===== src/rtl/lane_demux_pkg.sv =====
// Shared symbol constants and enums for the lane demux.
package lane_demux_pkg;

  localparam logic [7:0] K_STP = 8'hFB;
  localparam logic [7:0] K_SDP = 8'h5C;
  localparam logic [7:0] K_END = 8'hFD;
  localparam logic [7:0] K_EDB = 8'hFE;
  localparam logic [7:0] K_SKP = 8'h1C;
  localparam logic [7:0] K_IDL = 8'h7C;
  localparam logic [7:0] K_FTS = 8'h3C;
  localparam logic [7:0] K_COM = 8'hBC;

  typedef enum logic {
    IDLE,
    PKT
  } state_t;

  typedef enum logic [2:0] {
    SYM_NONE,
    SYM_START,
    SYM_END,
    SYM_EDB,
    SYM_OS
  } sym_class_t;

endpackage


===== src/rtl/k_symbol_decode.sv =====
// Combinational control-symbol classifier for the lane demux.
module k_symbol_decode
  import lane_demux_pkg::*;
(
  input  logic [7:0]  data,
  output logic        recognised,
  output sym_class_t  sym_class
);

  // Map a byte onto its framing / ordered-set class
  always_comb begin
    sym_class = SYM_NONE;
    case (data)
      K_STP, K_SDP:                 sym_class = SYM_START;
      K_END:                        sym_class = SYM_END;
      K_EDB:                        sym_class = SYM_EDB;
      K_SKP, K_IDL, K_FTS, K_COM:   sym_class = SYM_OS;
      default:                      sym_class = SYM_NONE;
    endcase
    recognised = (sym_class != SYM_NONE);
  end

endmodule


===== src/rtl/lane_demux.sv =====
// Byte-to-word lane demux with PCIe framing tracking.
// Optional saturating protocol-error counter: define LANE_DEMUX_ERR_CNT_EN.
//
// state | meaning
// IDLE  | outside a packet; data bytes are dropped as errors
// PKT   | inside a packet; data bytes are packed into lanes
module lane_demux
  import lane_demux_pkg::*;
#(
  parameter int LANES = 4,
  parameter int CNT_W = 16
) (
  input  logic                 clk,
  input  logic                 reset_L,
  input  logic                 valid_in,
  input  logic [7:0]           data_in,
  output logic                 in_ready,
  output logic [8*LANES-1:0]   data_out,
  output logic [LANES-1:0]     byte_en,
  output logic                 sop,
  output logic                 eop,
  output logic                 abort,
  output logic                 out_valid,
  input  logic                 out_ready,
  output logic [7:0]           ctrl_out,
  output logic                 ctrl_valid
`ifdef LANE_DEMUX_ERR_CNT_EN
  ,
  output logic [CNT_W-1:0]     err_count
`endif
);

  localparam int IDX_W = $clog2(LANES);
  localparam logic [IDX_W-1:0] LAST_IDX = IDX_W'(LANES - 1);

  state_t                  state_q, state_d;
  logic [IDX_W-1:0]        idx_q;
  logic [LANES-1:0][7:0]   acc_q;
  logic [LANES-1:0][7:0]   word_next;
  logic [LANES-1:0]        be_partial;
  logic                    sop_pending_q;

  logic                    sym_hit;
  sym_class_t              sym_class;

  logic                    wr_byte;
  logic                    emit;
  logic                    emit_full;
  logic                    emit_eop;
  logic                    emit_abort;
  logic                    start_pkt;
  logic                    ctrl_hit;
  logic                    proto_err;

  assign in_ready = !out_valid || out_ready;

  k_symbol_decode u_dec (
    .data       (data_in),
    .recognised (sym_hit),
    .sym_class  (sym_class)
  );

  // Framing state register
  always_ff @(posedge clk or negedge reset_L) begin
    if (!reset_L) state_q <= IDLE;
    else          state_q <= state_d;
  end

  // Next state and per-byte actions; nothing happens unless the byte is taken
  always_comb begin
    state_d    = state_q;
    wr_byte    = 1'b0;
    emit       = 1'b0;
    emit_full  = 1'b0;
    emit_eop   = 1'b0;
    emit_abort = 1'b0;
    start_pkt  = 1'b0;
    ctrl_hit   = 1'b0;
    proto_err  = 1'b0;
    if (in_ready) begin
      if (valid_in) begin
        if (state_q == PKT) begin
          wr_byte = 1'b1;
          if (idx_q == LAST_IDX) begin
            emit      = 1'b1;
            emit_full = 1'b1;
          end
        end else begin
          proto_err = 1'b1;
        end
      end else begin
        ctrl_hit = sym_hit;
        case (sym_class)
          SYM_START: begin
            // a restart closes any open packet as aborted
            if (state_q == PKT) begin
              emit       = 1'b1;
              emit_eop   = 1'b1;
              emit_abort = 1'b1;
              proto_err  = 1'b1;
            end
            start_pkt = 1'b1;
            state_d   = PKT;
          end
          SYM_END, SYM_EDB: begin
            if (state_q == PKT) begin
              emit       = 1'b1;
              emit_eop   = 1'b1;
              emit_abort = (sym_class == SYM_EDB);
              state_d    = IDLE;
            end else begin
              proto_err = 1'b1;
            end
          end
          default: ;
        endcase
      end
    end
  end

  // Word as it will leave: accumulator plus the byte landing this cycle
  always_comb begin
    word_next = acc_q;
    if (wr_byte) word_next[idx_q] = data_in;
  end

  // Contiguous lane mask covering the lanes filled so far
  always_comb begin
    be_partial = '0;
    for (int k = 0; k < LANES; k++) be_partial[k] = (k < int'(idx_q));
  end

  // Lane accumulator; cleared on start and after every emitted word so unused lanes read zero
  always_ff @(posedge clk or negedge reset_L) begin
    if (!reset_L) begin
      acc_q         <= '0;
      idx_q         <= '0;
      sop_pending_q <= 1'b0;
    end else begin
      if (start_pkt || emit) begin
        acc_q <= '0;
        idx_q <= '0;
      end else if (wr_byte) begin
        acc_q[idx_q] <= data_in;
        idx_q        <= idx_q + 1'b1;
      end
      if (start_pkt)  sop_pending_q <= 1'b1;
      else if (emit)  sop_pending_q <= 1'b0;
    end
  end

  // Output word register with valid/ready hold
  always_ff @(posedge clk or negedge reset_L) begin
    if (!reset_L) begin
      out_valid <= 1'b0;
      data_out  <= '0;
      byte_en   <= '0;
      sop       <= 1'b0;
      eop       <= 1'b0;
      abort     <= 1'b0;
    end else if (emit) begin
      out_valid <= 1'b1;
      data_out  <= word_next;
      byte_en   <= emit_full ? {LANES{1'b1}} : be_partial;
      sop       <= sop_pending_q;
      eop       <= emit_eop;
      abort     <= emit_abort;
    end else if (out_ready) begin
      out_valid <= 1'b0;
    end
  end

  // Last recognised control symbol and its one-cycle strobe
  always_ff @(posedge clk or negedge reset_L) begin
    if (!reset_L) begin
      ctrl_out   <= '0;
      ctrl_valid <= 1'b0;
    end else begin
      ctrl_valid <= ctrl_hit;
      if (ctrl_hit) ctrl_out <= data_in;
    end
  end

`ifdef LANE_DEMUX_ERR_CNT_EN
  // Saturating count of framing violations
  always_ff @(posedge clk or negedge reset_L) begin
    if (!reset_L)                            err_count <= '0;
    else if (proto_err && (err_count != '1)) err_count <= err_count + 1'b1;
  end
`else
  logic [CNT_W-1:0] err_unused;
  assign err_unused = CNT_W'(proto_err);
`endif

endmodule


===== config.mk =====
export PLATFORM = asap7
export DESIGN_NAME = lane_demux
export DESIGN_NICKNAME = d
export VERILOG_FILES = /design/src/rtl/lane_demux_pkg.sv /design/src/rtl/k_symbol_decode.sv /design/src/rtl/lane_demux.sv
export SDC_FILE = /design/constraint.sdc
export NUM_CORES = 1
export LEC_CHECK = 0
export ABC_CLOCK_PERIOD_IN_PS = 530
export BUFFER_PORTS_ARGS = -buffer_cell BUFx2_ASAP7_75t_R
export CAP_MARGIN = 10
export CELL_PAD_IN_SITES_DETAIL_PLACEMENT = 1
export CELL_PAD_IN_SITES_GLOBAL_PLACEMENT = 2
export CORE_ASPECT_RATIO = 0.6
export CORE_MARGIN = 2
export CORE_UTILIZATION = 36
export CORNER = WC
export CTS_CLUSTER_SIZE = 40
export DETAILED_ROUTE_END_ITERATION = 12
export GPL_ROUTABILITY_DRIVEN = 0
export PLACE_DENSITY = 0.78
export SYNTH_ARGS = -nofsm -noshare
export SYNTH_HDL_FRONTEND = slang
export SYNTH_HIERARCHICAL = 1
export SYNTH_MINIMUM_KEEP_SIZE = 0
export SYNTH_SLANG_ARGS = --single-unit

===== constraint.sdc =====
# times in ps, capacitances in fF
create_clock -name clk -period 530 [get_ports clk]
set_input_delay 106 -clock clk [delete_from_list [all_inputs] [get_ports clk]]
set_output_delay 106 -clock clk [all_outputs]
set_load 3 [all_outputs]

# Yosys cells after proc, flatten, opt, wreduce, memory -nomap -nowiden
# Index checks and enable logic that the tools add are counted.
classes:
  n_div: 0
  n_reduce_logical: 14
  eq_ne: 12
  muxes: 35
  bitwise_logic: 1
  n_shift: 0
  n_addsub: 1
  n_lt_le_gt_ge: 5
  n_mul: 0
op_table:
  columns: ["op", "n"]
  rows:
  - ["$mux 32", 2]
  - ["$bwmux 32", 1]
  - ["$eq 8x8->1 const B", 4]
  - ["$mux 1", 24]
  - ["$demux 8 s2", 1]
  - ["$eq 8x7->1 const B", 2]
  - ["$pmux 3 s4", 1]
  - ["$eq 8x5->1 const B", 1]
  - ["$eq 8x6->1 const B", 1]
  - ["$mux 8", 1]
  - ["$reduce_bool 2->1", 4]
  - ["$eq 3x2->1 const B", 2]
  - ["$lt 1x2->1 const A", 2]
  - ["$mux 2", 2]
  - ["$mux 4", 1]
  - ["$pmux 1 s2", 2]
  - ["$reduce_or 2->1", 2]
  - ["$reduce_or 4->1", 1]
  - ["$eq 3x1->1 const B", 1]
  - ["$lt 2x3->1 const B", 1]
  - ["$reduce_and 3->1", 1]
  - ["$reduce_bool 3->1", 1]
  - ["$reduce_or 3->1", 1]
  - ["$add 2x1->2 const B", 1]
  - ["other kinds (7)", 8]
totals:
  latch_bits: 0
  wordCells: 83
  ff_bits: 85
  mem_count: 0
  output_inout_bits: 50
  inputBits: 12
  romBits: 0
  mem_bits_rw: 0

# Longest topological paths before layout
# Gate-level depths: netlist of the first run.
logic_depth:
  ltp_word: 10
  depth_mapped: 11
  ltp_nobuf: 8

# Modules after synthesis
# Netlist of the first run, hierarchy kept.
by_module_without_submodules:
  columns: ["module", "area_per_inst_um2", "cells_per_inst", "n_inst", "seq_area_each_um2"]
  rows:
  - ["lane_demux", 61.586, 394, 1, 32.222]
  - ["k_symbol_decode", 1.531, 18, 1, 0.000]

# Worst setup path before layout of the first run
# OpenSTA, ideal clock, no wires.
synth_path:
  path_type: "input port to flip-flop"
  startpoint: "input port data_in[5]"
  endpoint: "register data_out[28]"
  required_time_ps: 497.0
  path_slack_ps: -44.8
  path_buffers: 3
  cell_stages: 11
  setup_ps: 33.0
  arrival_ps: 541.8
  cell_sequence: "AND5x1 AND2x2 AO32x1 AO21x1 NOR2x1 OR5x1 BUFx6f BUFx3 NAND2x1 AO32x1 BUFx3"
synth_via:
  elab_chain_len: 8
  elab_cells_between_ends: 18
synth_lines:
  columns: ["element", "line_no", "rtl"]
  rows:
  - ["from (decl)", "lane_demux.sv:16", "input logic [7:0] data_in,"]
  - ["$eq 8x5->1, or another cell as far along", "k_symbol_decode.sv:13", "case (data)"]
  - ["$reduce_or 4->1 or $reduce_or 2->1 (tied branches)", "k_symbol_decode.sv:13", null]
  - ["$pmux 3 s4 (*)", "k_symbol_decode.sv:13", null]
  - ["via sym_class[0]", "lane_demux.sv:44", "sym_class_t sym_class;"]
  - ["$eq 3x2->1 or $eq 3x1->1 (tied branches)", "lane_demux.sv:93", "case (sym_class)"]
  - ["$reduce_or 3->1 (no source line) (*)", null, null]
  - ["$mux 1 (*)", null, null]
  - ["$mux 1 (*)", "lane_demux.sv:81", "if (valid_in) begin"]
  - ["$mux 1 (*)", "lane_demux.sv:80", "if (in_ready) begin"]
  - ["to (signal assigned)", "lane_demux.sv:163", "data_out <= word_next;"]
  - ["to (decl)", "lane_demux.sv:18", "output logic [8*LANES-1:0] data_out,"]
# The timed path passes the listed nets; every way through them passes the cells marked *.
# A chain may end at the register's enable or synchronous reset.

# Worst setup path in the final report of the first run
layout_path:
  startpoint: "input port data_in[7]"
  endpoint: "register data_out[29]"
# Same word-level chain as after synthesis.

==> results of run 1 <==
==> layout make-up <==
class                      count  area (µm²)
tap                           74        2.16
fill                        1099        94.0
clock buffer                  14        1.65
multi-input combinational    220        24.7
tie                           85        3.72
inverter                      71        3.13
clock inverter                 2       0.160
sequential                    85        32.2
timing repair buffer         102        8.16
==> final timing paths <==
path,startpoint,endpoint,slack [ps],depth (start not counted)
hold reg to reg,sop_pending_q,sop_pending_q,92,1
setup / recovery,data_in[7],data_out[29],47,10
hold / removal,reset_L,ctrl_valid,44,1
setup reg to reg,out_valid,abort,79,5
min in group clk,out_ready,out_valid,72,3
max in group asynchronous,reset_L,data_out[23],341,2
==> power by group <==
part	total [mW]	internal [mW]	switching, mW	leakage, nW
combinational	0.319	0.152	0.166	477
clock	0.0950	0.0454	0.0496	31.0
sequential	0.252	0.223	0.0293	196
total	0.666	0.420	0.245	704
==> per-layer routing <==
metal  vias to the layer above  global-route usage  share of wire
M1                        1601                   -              -
M5                           0              0.0156          0.026
M7                           -                   0              0
M4                          46              0.0284          0.092
M3                         230               0.113           0.45
M2                        2595               0.152           0.43
M6                           0                   0              0
==> state kept, by name, indices dropped and copies added (netlist names), 2 cells and up <==
signal / flops
acc_q: 32
data_out: 32
ctrl_out: 8
byte_en: 4
idx_q: 2
==> critical path, cell delays in order <==
cell and delay, ps:
BUFx2 30, AND5x2 62, AND2x2 32, AO32x1 40, AO21x2 35, NOR2x1 19
OR5x1 95, BUFx6f 55, OA21x2 42, AO32x1 46
==> logic make-up (layout without fill, tap and decap cells) <==
logic type	after synthesis	after routing	share of synthesized area
AOI/OAI and AO/OA	64	64	0.155
xor gates and xnor gates	2	2	0.00508
adders and majority gates	1	1	0.00208
buffers and inverters	106	189	0.101
DFF	85	85	0.511
other	1	85	0.000693
and+or+nand+nor	153	153	0.226
==> metrics by stage <==
stage	cells	hold slack, ps	TNS, ps	worst slack [ps]
after floorplan	496	77.8	-237	-10.5
after global placement	637	91.7	-1454	-37.1
after detailed placement	637	92.3	-1709	-43.9
after CTS	653	48.5	0	57.1
after global routing	653	43.2	0	44.4
final	653	43.6	0	46.9
==> cell usage after synthesis, types with 2 or more instances <==
master,number
DFFASRHQNx1,85
INVx1,69
AND3x1,38
NAND2x1,34
AO31x2,22
OR2x2,22
AND4x1,17
BUFx2,15
BUFx3,14
AO21x1,12
OA21x2,12
NOR2x1,11
AO32x1,10
AND4x2,8
AND2x2,6
OR3x1,5
OR5x1,4
AND5x1,3
BUFx4f,3
BUFx6f,2
INVx2,2
OA211x2,2
OA31x2,2
==> results.md, run 1 <==
* M3 WL at 706 µm
* Skew-Pair Late Insertion Delay at 96 ps
* Area after DPL at 74.1 µm²
* Final hold vios at 0
* Startpoint types: input pin
* Layout Utilization at 0.447
* Die area at 301 µm²
* Ys flop type: DFFASRHQNx1
* Num ports at 62
* Via/cell ratio at 6.85
* Worst VDD drop at 1.87 mV
* Cell area after synthesis at 63.1 µm²
* Synth warn at 33
* Post-synth top area cell: DFFASRHQNx1
* Initial core utilization at 0.371
* Synth Register Bits at 85
* Htree depth at 3
* Element type at the critical path end: flop
* Max cap viols at 0
* Clk buf depth at 2
* Clk slew on worst S/H paths at 37 ps
* Syn-to-layout area delta at 20.2%
* GRT overflow at 0
* Die W at 21.1 µm
* Final HPWL DP at 1.14 mm
* Post-synth cell types at 37
* Overall power at 666 µW
* FFs w/ async S/R, synth at 1.00
* Outcome: finished clean
* CTS tree: done
* Port bufs at 61
* Hold WC Path Type: in -> async
* Tcrit/Tclk final at 0.912
* Share of cells above drive strength 1 at 0.351
* Root buffer cell: BUFx4
* LEAKAGE at 704 nW
* CP Max Fanout at 21
* P per Cell Area at 8780 nW/µm²
* Wire length on M4 at 144 µm
* CTS buffer count at 9
* Fmax at 2070 MHz
* Avg Cell Area, Syn at 0.153 µm²
* Core Region at 170 µm²
* Row count at 37
* Residual DRC at 0
* Synth area leaders: DFFASRHQNx1 51%, AO31x2 8.1%, AND3x1 5.3%
* Largest net degree at the start of global routing at 55
* Setup violations, final at 0
* Drt first-iter violations at 104
* Post-synthesis sequential area ratio at 0.511
* Die H at 14.3 µm
* Antenna Nets Post-Route at 0
* Gates resized, CTS repair at 0
* Post-CTS setup buffers at 0
* Setup CP Type: in -> reg
* RSZ-0062 raised after global routing: no
* Via count at 4,472
* Final clock skew at 7.34 ps
* Yosys top cell area share at 0.511
* Mapped Cells at 412
* M2 Wirelength at 669 µm
* GR Util All Layers at 0.0630
* Vias in the first global route at 4,218
* Average wire per standard cell at 2.39 µm
* Design area at 75.9 µm²
* First-pass GRT wire length at 2.42 mm
* Rel. slew slack at 0.357
* Clock Sinks at 85
* Final WL at 1.56 mm
* Worst EP required at 616 ps
* Final Critical Period at 483 ps
* Most frequent cells in the layout: 89 x BUFx2, 85 x DFFASRHQNx1, 85 x TIEHIx1, 69 x INVx1, 38 x AND3x1
* First-pass DRT Iterations at 2
* # diodes at 0
* Crit path DAT at 569 ps
* Layout Nets at 586
* Fin. max-slew vios at 0
* Most common cell after layout, fill and taps aside: BUFx2
* Cts hold-fix bufs at 0
* Worst slew pin tran at 206 ps
No activity file was read; power rests on OpenSTA's default activity.
==> run 2, diff against run 1 <==
--- a/config.mk
+++ b/config.mk
@@ -17,9 +17,7 @@
 export CTS_CLUSTER_SIZE = 40
 export DETAILED_ROUTE_END_ITERATION = 12
 export GPL_ROUTABILITY_DRIVEN = 0
-export PLACE_DENSITY = 0.78
+export PLACE_DENSITY = 0.89
 export SYNTH_ARGS = -nofsm -noshare
 export SYNTH_HDL_FRONTEND = slang
-export SYNTH_HIERARCHICAL = 1
-export SYNTH_MINIMUM_KEEP_SIZE = 0
 export SYNTH_SLANG_ARGS = --single-unit
==> results.md, run 2 <==
* Die W at 20.8 µm
* Antenna Nets Post-Route at 0
* RR Endpoint: data_out[21]
* Post-synth cell types at 34
* Crit path from: out_valid
* Largest net degree at the start of global routing at 56
* Post-CTS setup buffers at 0
* Port bufs at 61
* Drt first-iter violations at 131
* Worst R2R Start: out_valid
* GR Util All Layers at 0.0585
* Row count at 36
* Overall power at 618 µW
* Final Critical Period at 484 ps
* Setup CP Type: reg -> reg
* Layout Nets at 553
* Root buffer cell: BUFx4
* Commonest cells in the netlist: 85 x DFFASRHQNx1, 66 x INVx1, 42 x NOR2x1, 40 x OR3x1, 26 x OAI21x1
* Vias in the first global route at 3,877
* Average wire per standard cell at 2.25 µm
* Outcome: finished clean
* Die H at 14.1 µm
* Worst VDD drop at 2.18 mV
* Via/cell ratio at 6.72
* First-pass GRT wire length at 2.18 mm
* Avg Cell Area, Syn at 0.150 µm²
* RSZ-0062 raised after global routing: no
* CTS tree: done
* P per Cell Area at 8710 nW/µm²
* Final setup TNS at 0 ps
* CP Max Fanout at 18
* Crit path DAT at 546 ps
* Initial core utilization at 0.376
* # diodes at 0
* Fmax at 2070 MHz
* Syn-to-layout area delta at 16.0%
* Final std cells w/o fill at 618
* Worst path max stage delay at 105 ps
* Biggest regs: acc_q x32, data_out x32, ctrl_out x8
* Family with the most delay on the worst path: simple AND/OR/NAND/NOR gates
* GRT overflow at 0
* Htree depth at 3
* Design area at 71.0 µm²
* Final WL at 1.39 mm
* Core Region at 163 µm²
* Area after DPL at 69.2 µm²
* Residual DRC at 0
* Cts hold-fix bufs at 0
* Final HPWL DP at 1.01 mm
* Rel. slew slack at 0.262
* Mapped Cells at 407
* Filler cells at 1,030
* Fin. max-slew vios at 0
* Placed cells at 602
* Critical path, cell by cell: NOR2x2 -> OR4x1 -> OR2x2 -> AND2x2 -> OAI21x1
* Startpoint types: flop
* Final Hold Slack at 31.1 ps
* Hold WC Path Type: in -> async
* Via count at 4,153
* Clk slew on worst S/H paths at 44 ps
* Synth Register Bits at 85
* Gates resized, CTS repair at 0
* CP Depth at 5
* Most frequent cells in the layout: 85 x DFFASRHQNx1, 85 x TIEHIx1, 72 x BUFx2, 66 x INVx1, 42 x NOR2x1
* Share of cells above drive strength 1 at 0.249
* CTS buffer count at 9
* Register-to-Register Path Depth at 5
* Ys flop type: DFFASRHQNx1
* Clk buf depth at 2
* Element type at the critical path end: flop
* Sequential cell area at 32.2 µm²
* FFs w/ async S/R, synth at 1.00
* Setup violations, final at 0
* Post-synthesis sequential area ratio at 0.526
* First-pass DRT Iterations at 2
* Final hold vios at 0
* Cell area after synthesis at 61.2 µm²
* LEAKAGE at 643 nW
* Synth area leaders: DFFASRHQNx1 53%, NOR2x1 6.0%, OR3x1 5.7%
* Num ports at 62
* Final clock skew at 6.20 ps
* Die area at 294 µm²
* Crit-path slowest cell: DFFASRHQNx1
* Max cap viols at 0
* Setup slack, reg-to-reg at 46 ps
* Cell with the most instances after synthesis: DFFASRHQNx1
* Tcrit/Tclk final at 0.913
* Synth warn at 1
* Clock Sinks at 85
* Crit path to: data_out[21]
* Area of the multi-input gates at 22.3 µm²
* Skew-Pair Late Insertion Delay at 95 ps
* Post-synth top area cell: DFFASRHQNx1
* Worst path buffer plus inverter count at 0
* Yosys top cell area share at 0.526
* Worst EP required at 592 ps
* Worst slew pin tran at 236 ps
-- run 2: cell types whose count changed in the layout (fill, tap and decap cells not counted), moves of 13 or more --
cell	before	now
OR3x1	5	40
NOR2x1	11	42
AND4x1	17	4
OAI21x1	1	26
BUFx2	89	72
AO31x2	22	0
NAND2x1	34	7
AND3x1	38	7
OR2x2	22	3
-- run 2: through the flow --
stage                     setup WS [ps]  utilization
after global placement             28.2        0.425
final                              46.0        0.436
after detailed placement           20.2        0.425
after floorplan                    66.8            -
after global routing               33.6        0.436
after CTS                          44.9        0.436
-- run 2: routing by layer --
| metal | vias to the layer above | global-route usage | wire length, µm |
|---|---|---|---|
| M7 | - | 0 | 0 |
| M6 | 0 | 0 | 0 |
| M5 | 0 | 0.0112 | 30 |
| M4 | 35 | 0.0260 | 157 |
| M3 | 239 | 0.106 | 612 |
| M2 | 2376 | 0.144 | 590 |
| M1 | 1503 | - | - |
-- run 2: cells by family after synthesis --
family / after synthesis / synth area share
AO/OA/AOI/OAI: 87 / 0.167
buffers and inverters: 106 / 0.108
flip-flops: 85 / 0.526
XOR/XNOR: 1 / 0.00286
adder cells (fa/ha/maj): 1 / 0.00214
other: 1 / 0.000714
AND/OR/NAND/NOR: 126 / 0.192
-- run 2: how the worst min path moves through the flow --
stage,startpoint,endpoint,slack (ps),cells past startpoint
finish,reset_L,acc_q[22],31,1
global route,reset_L,data_out[22],32,1
CTS,reset_L,acc_q[22],42,1
floorplan,reset_L,abort,78,0
global placement,data_out[1],data_out[1],82,1
detailed placement,data_out[7],data_out[7],83,1
-- run 2: area by class of cell --
cell class,count,share of cell area
timing repair buffer,78,0.0831
tap,72,0.0296
inverter,67,0.0415
clock buffer,11,0.0183
sequential,85,0.454
clock inverter,5,0.00719
tie,85,0.0524
multi-input combinational,215,0.314
-- run 2: report_power, final --
| part | leakage (nW) | internal, mW | switching (mW) | total [mW] |
|---|---|---|---|---|
| clock network | 31.2 | 0.0400 | 0.0552 | 0.0952 |
| logic | 415 | 0.113 | 0.160 | 0.273 |
| registers | 196 | 0.221 | 0.0294 | 0.250 |
==> run 3, diff against run 2 <==
==> config.mk (replaced) <==
export PLATFORM = asap7
export DESIGN_NAME = lane_demux
export DESIGN_NICKNAME = d
export VERILOG_FILES = /design/src/rtl/lane_demux_pkg.sv /design/src/rtl/k_symbol_decode.sv /design/src/rtl/lane_demux.sv
export SDC_FILE = /design/constraint.sdc
export NUM_CORES = 1
export LEC_CHECK = 0
export ABC_CLOCK_PERIOD_IN_PS = 530
export CAP_MARGIN = 10
export CORE_ASPECT_RATIO = 0.6
export CORE_MARGIN = 2
export CORE_UTILIZATION = 40
export CORNER = WC
export CTS_CLUSTER_SIZE = 40
export DETAILED_ROUTE_END_ITERATION = 12
export DONT_BUFFER_PORTS = 1
export GPL_ROUTABILITY_DRIVEN = 0
export MAX_ROUTING_LAYER = M5
export PLACE_DENSITY = 0.7
export SYNTH_ARGS = -nofsm -noshare
export SYNTH_HDL_FRONTEND = slang
export SYNTH_SLANG_ARGS = --single-unit
==> results.md, run 3 (synthesis results as in run 2) <==
* Crit path DAT at 575 ps
* Final HPWL DP at 891 µm
* M2 Wirelength at 482 µm
* Sequential cell area at 32.2 µm²
* Startpoint types: flop
* Root buffer cell: BUFx4
* Die area at 271 µm²
* Largest net degree at the start of global routing at 86
* Clk slew on worst S/H paths at 41 ps
* Via count at 3,817
* Outcome: finished clean
* Num ports at 62
* Antenna Nets Post-Route at 0
* Uppermost layer routed: M5
* First-pass GRT wire length at 1.93 mm
* GRT overflow at 0
* Area of the multi-input gates at 22.3 µm²
* Worst EP required at 617 ps
* Max cap viols at 0
* Rel. slew slack at 0.331
* Hold WC Path Type: in -> async
* M3 WL at 552 µm
* Drt first-iter violations at 125
* CTS tree: done
* Place WS at 48.4 ps
* Biggest regs: acc_q x32, data_out x32, ctrl_out x8
* Wire length on M4 at 185 µm
* Residual DRC at 0
* Layout Nets at 484
* First-pass DRT Iterations at 4
* Fin. max-slew vios at 0
* Final hold vios at 0
* Overall power at 565 µW
* RSZ-0062 raised after global routing: no
* Crit-path slowest cell: DFFASRHQNx1
* Final clock skew at 7.38 ps
* Worst VDD drop at 2.92 mV
* Skew-Pair Late Insertion Delay at 95 ps
* Row count at 34
* Port bufs at 0
* Clock Sinks at 85
* Tcrit/Tclk final at 0.921
* Setup CP Type: reg -> reg
* P per Cell Area at 8610 nW/µm²
* Final WS setup at 42.1 ps
* Critical path, cell by cell: NOR2x2 -> INVx2 -> AND4x1 -> OAI21x1 -> BUFx2 -> OR3x1 -> OA211x2
* Die H at 13.6 µm
* Final setup TNS at 0 ps
* Element type at the critical path end: flop
* Final WL at 1.26 mm
* Vias in the first global route at 3,416
* Filler cells at 706
* Htree depth at 3
* Via/cell ratio at 7.02
* Share of cells above drive strength 1 at 0.139
* Average wire per standard cell at 2.31 µm
* GR Util All Layers at 0.0739
* Core Region at 146 µm²
* CTS buffer count at 9
* Final Critical Period at 488 ps
* Worst slew pin tran at 214 ps
* Post-CTS setup buffers at 0
* Worst path max stage delay at 105 ps
* Setup violations, final at 0
* Fmax at 2050 MHz
* Most frequent cells in the layout: 85 x DFFASRHQNx1, 85 x TIEHIx1, 66 x INVx1, 42 x NOR2x1, 40 x OR3x1
* Syn-to-layout area delta at 7.19%
* LEAKAGE at 559 nW
* Initial core utilization at 0.420
* # diodes at 0
* Die W at 20.0 µm
* Clk buf depth at 2
* CP Max Fanout at 12
run 3: worst paths after layout:
path | start | to | slack (ps) | cells past startpoint
worst max-delay path | out_valid | data_out[26] | 42 | 7
worst min-delay path | reset_L | ctrl_out[4] | 21 | 1
worst max register to register | out_valid | data_out[26] | 42 | 7
worst min register to register | data_out[0] | data_out[0] | 81 | 1
max in group asynchronous | reset_L | acc_q[20] | 429 | 1
min in group clk | data_in[2] | acc_q[2] | 21 | 2
run 3: power breakdown:
group	internal [mW]	total, mW	switching (mW)
logic	0.0827	0.230	0.147
registers	0.221	0.250	0.0290
clock network	0.0339	0.0852	0.0512
total	0.337	0.565	0.227
run 3: repair_timing:
item                       CTS  global route
hold endpoints to repair    85             0
hold buffers                 1             0
setup endpoints to repair    0             0
run 3: per-stage QoR:
stage          hold slack (ps)  area, µm²  cells   util
2_1_floorplan             77.8       64.9    491      -
3_3_place_gp              81.0       63.9    528  0.438
6_report                  21.1       65.6    544  0.450
3_5_place_dp              81.4       63.9    528  0.438
4_1_cts                   17.8       65.6    544  0.450
5_1_grt                   14.8       65.6    544  0.450
run 3: layout make-up:
cell class                 count  area share
multi-input combinational    215       0.340
clock inverter                 5     0.00644
sequential                    85       0.491
timing repair buffer           9      0.0136
tap                           68      0.0302
clock buffer                  10      0.0171
tie                           85      0.0567
inverter                      67      0.0449
run 3: critical path, delay by kind of cell (launching register included):
family	cells	cell delay [ps]
buffers and inverters	2	106
AO/OA/AOI/OAI	2	112
AND/OR/NAND/NOR	3	154
flip-flops	1	105
run 3: metal layers:
| metal | up-vias | global-route usage |
|---|---|---|
| M5 | 0 | 0.0130 |
| M4 | 37 | 0.0344 |
| M2 | 2150 | 0.131 |
| M3 | 268 | 0.100 |
| M7 | - | - |
| M6 | 0 | - |
| M1 | 1362 | - |
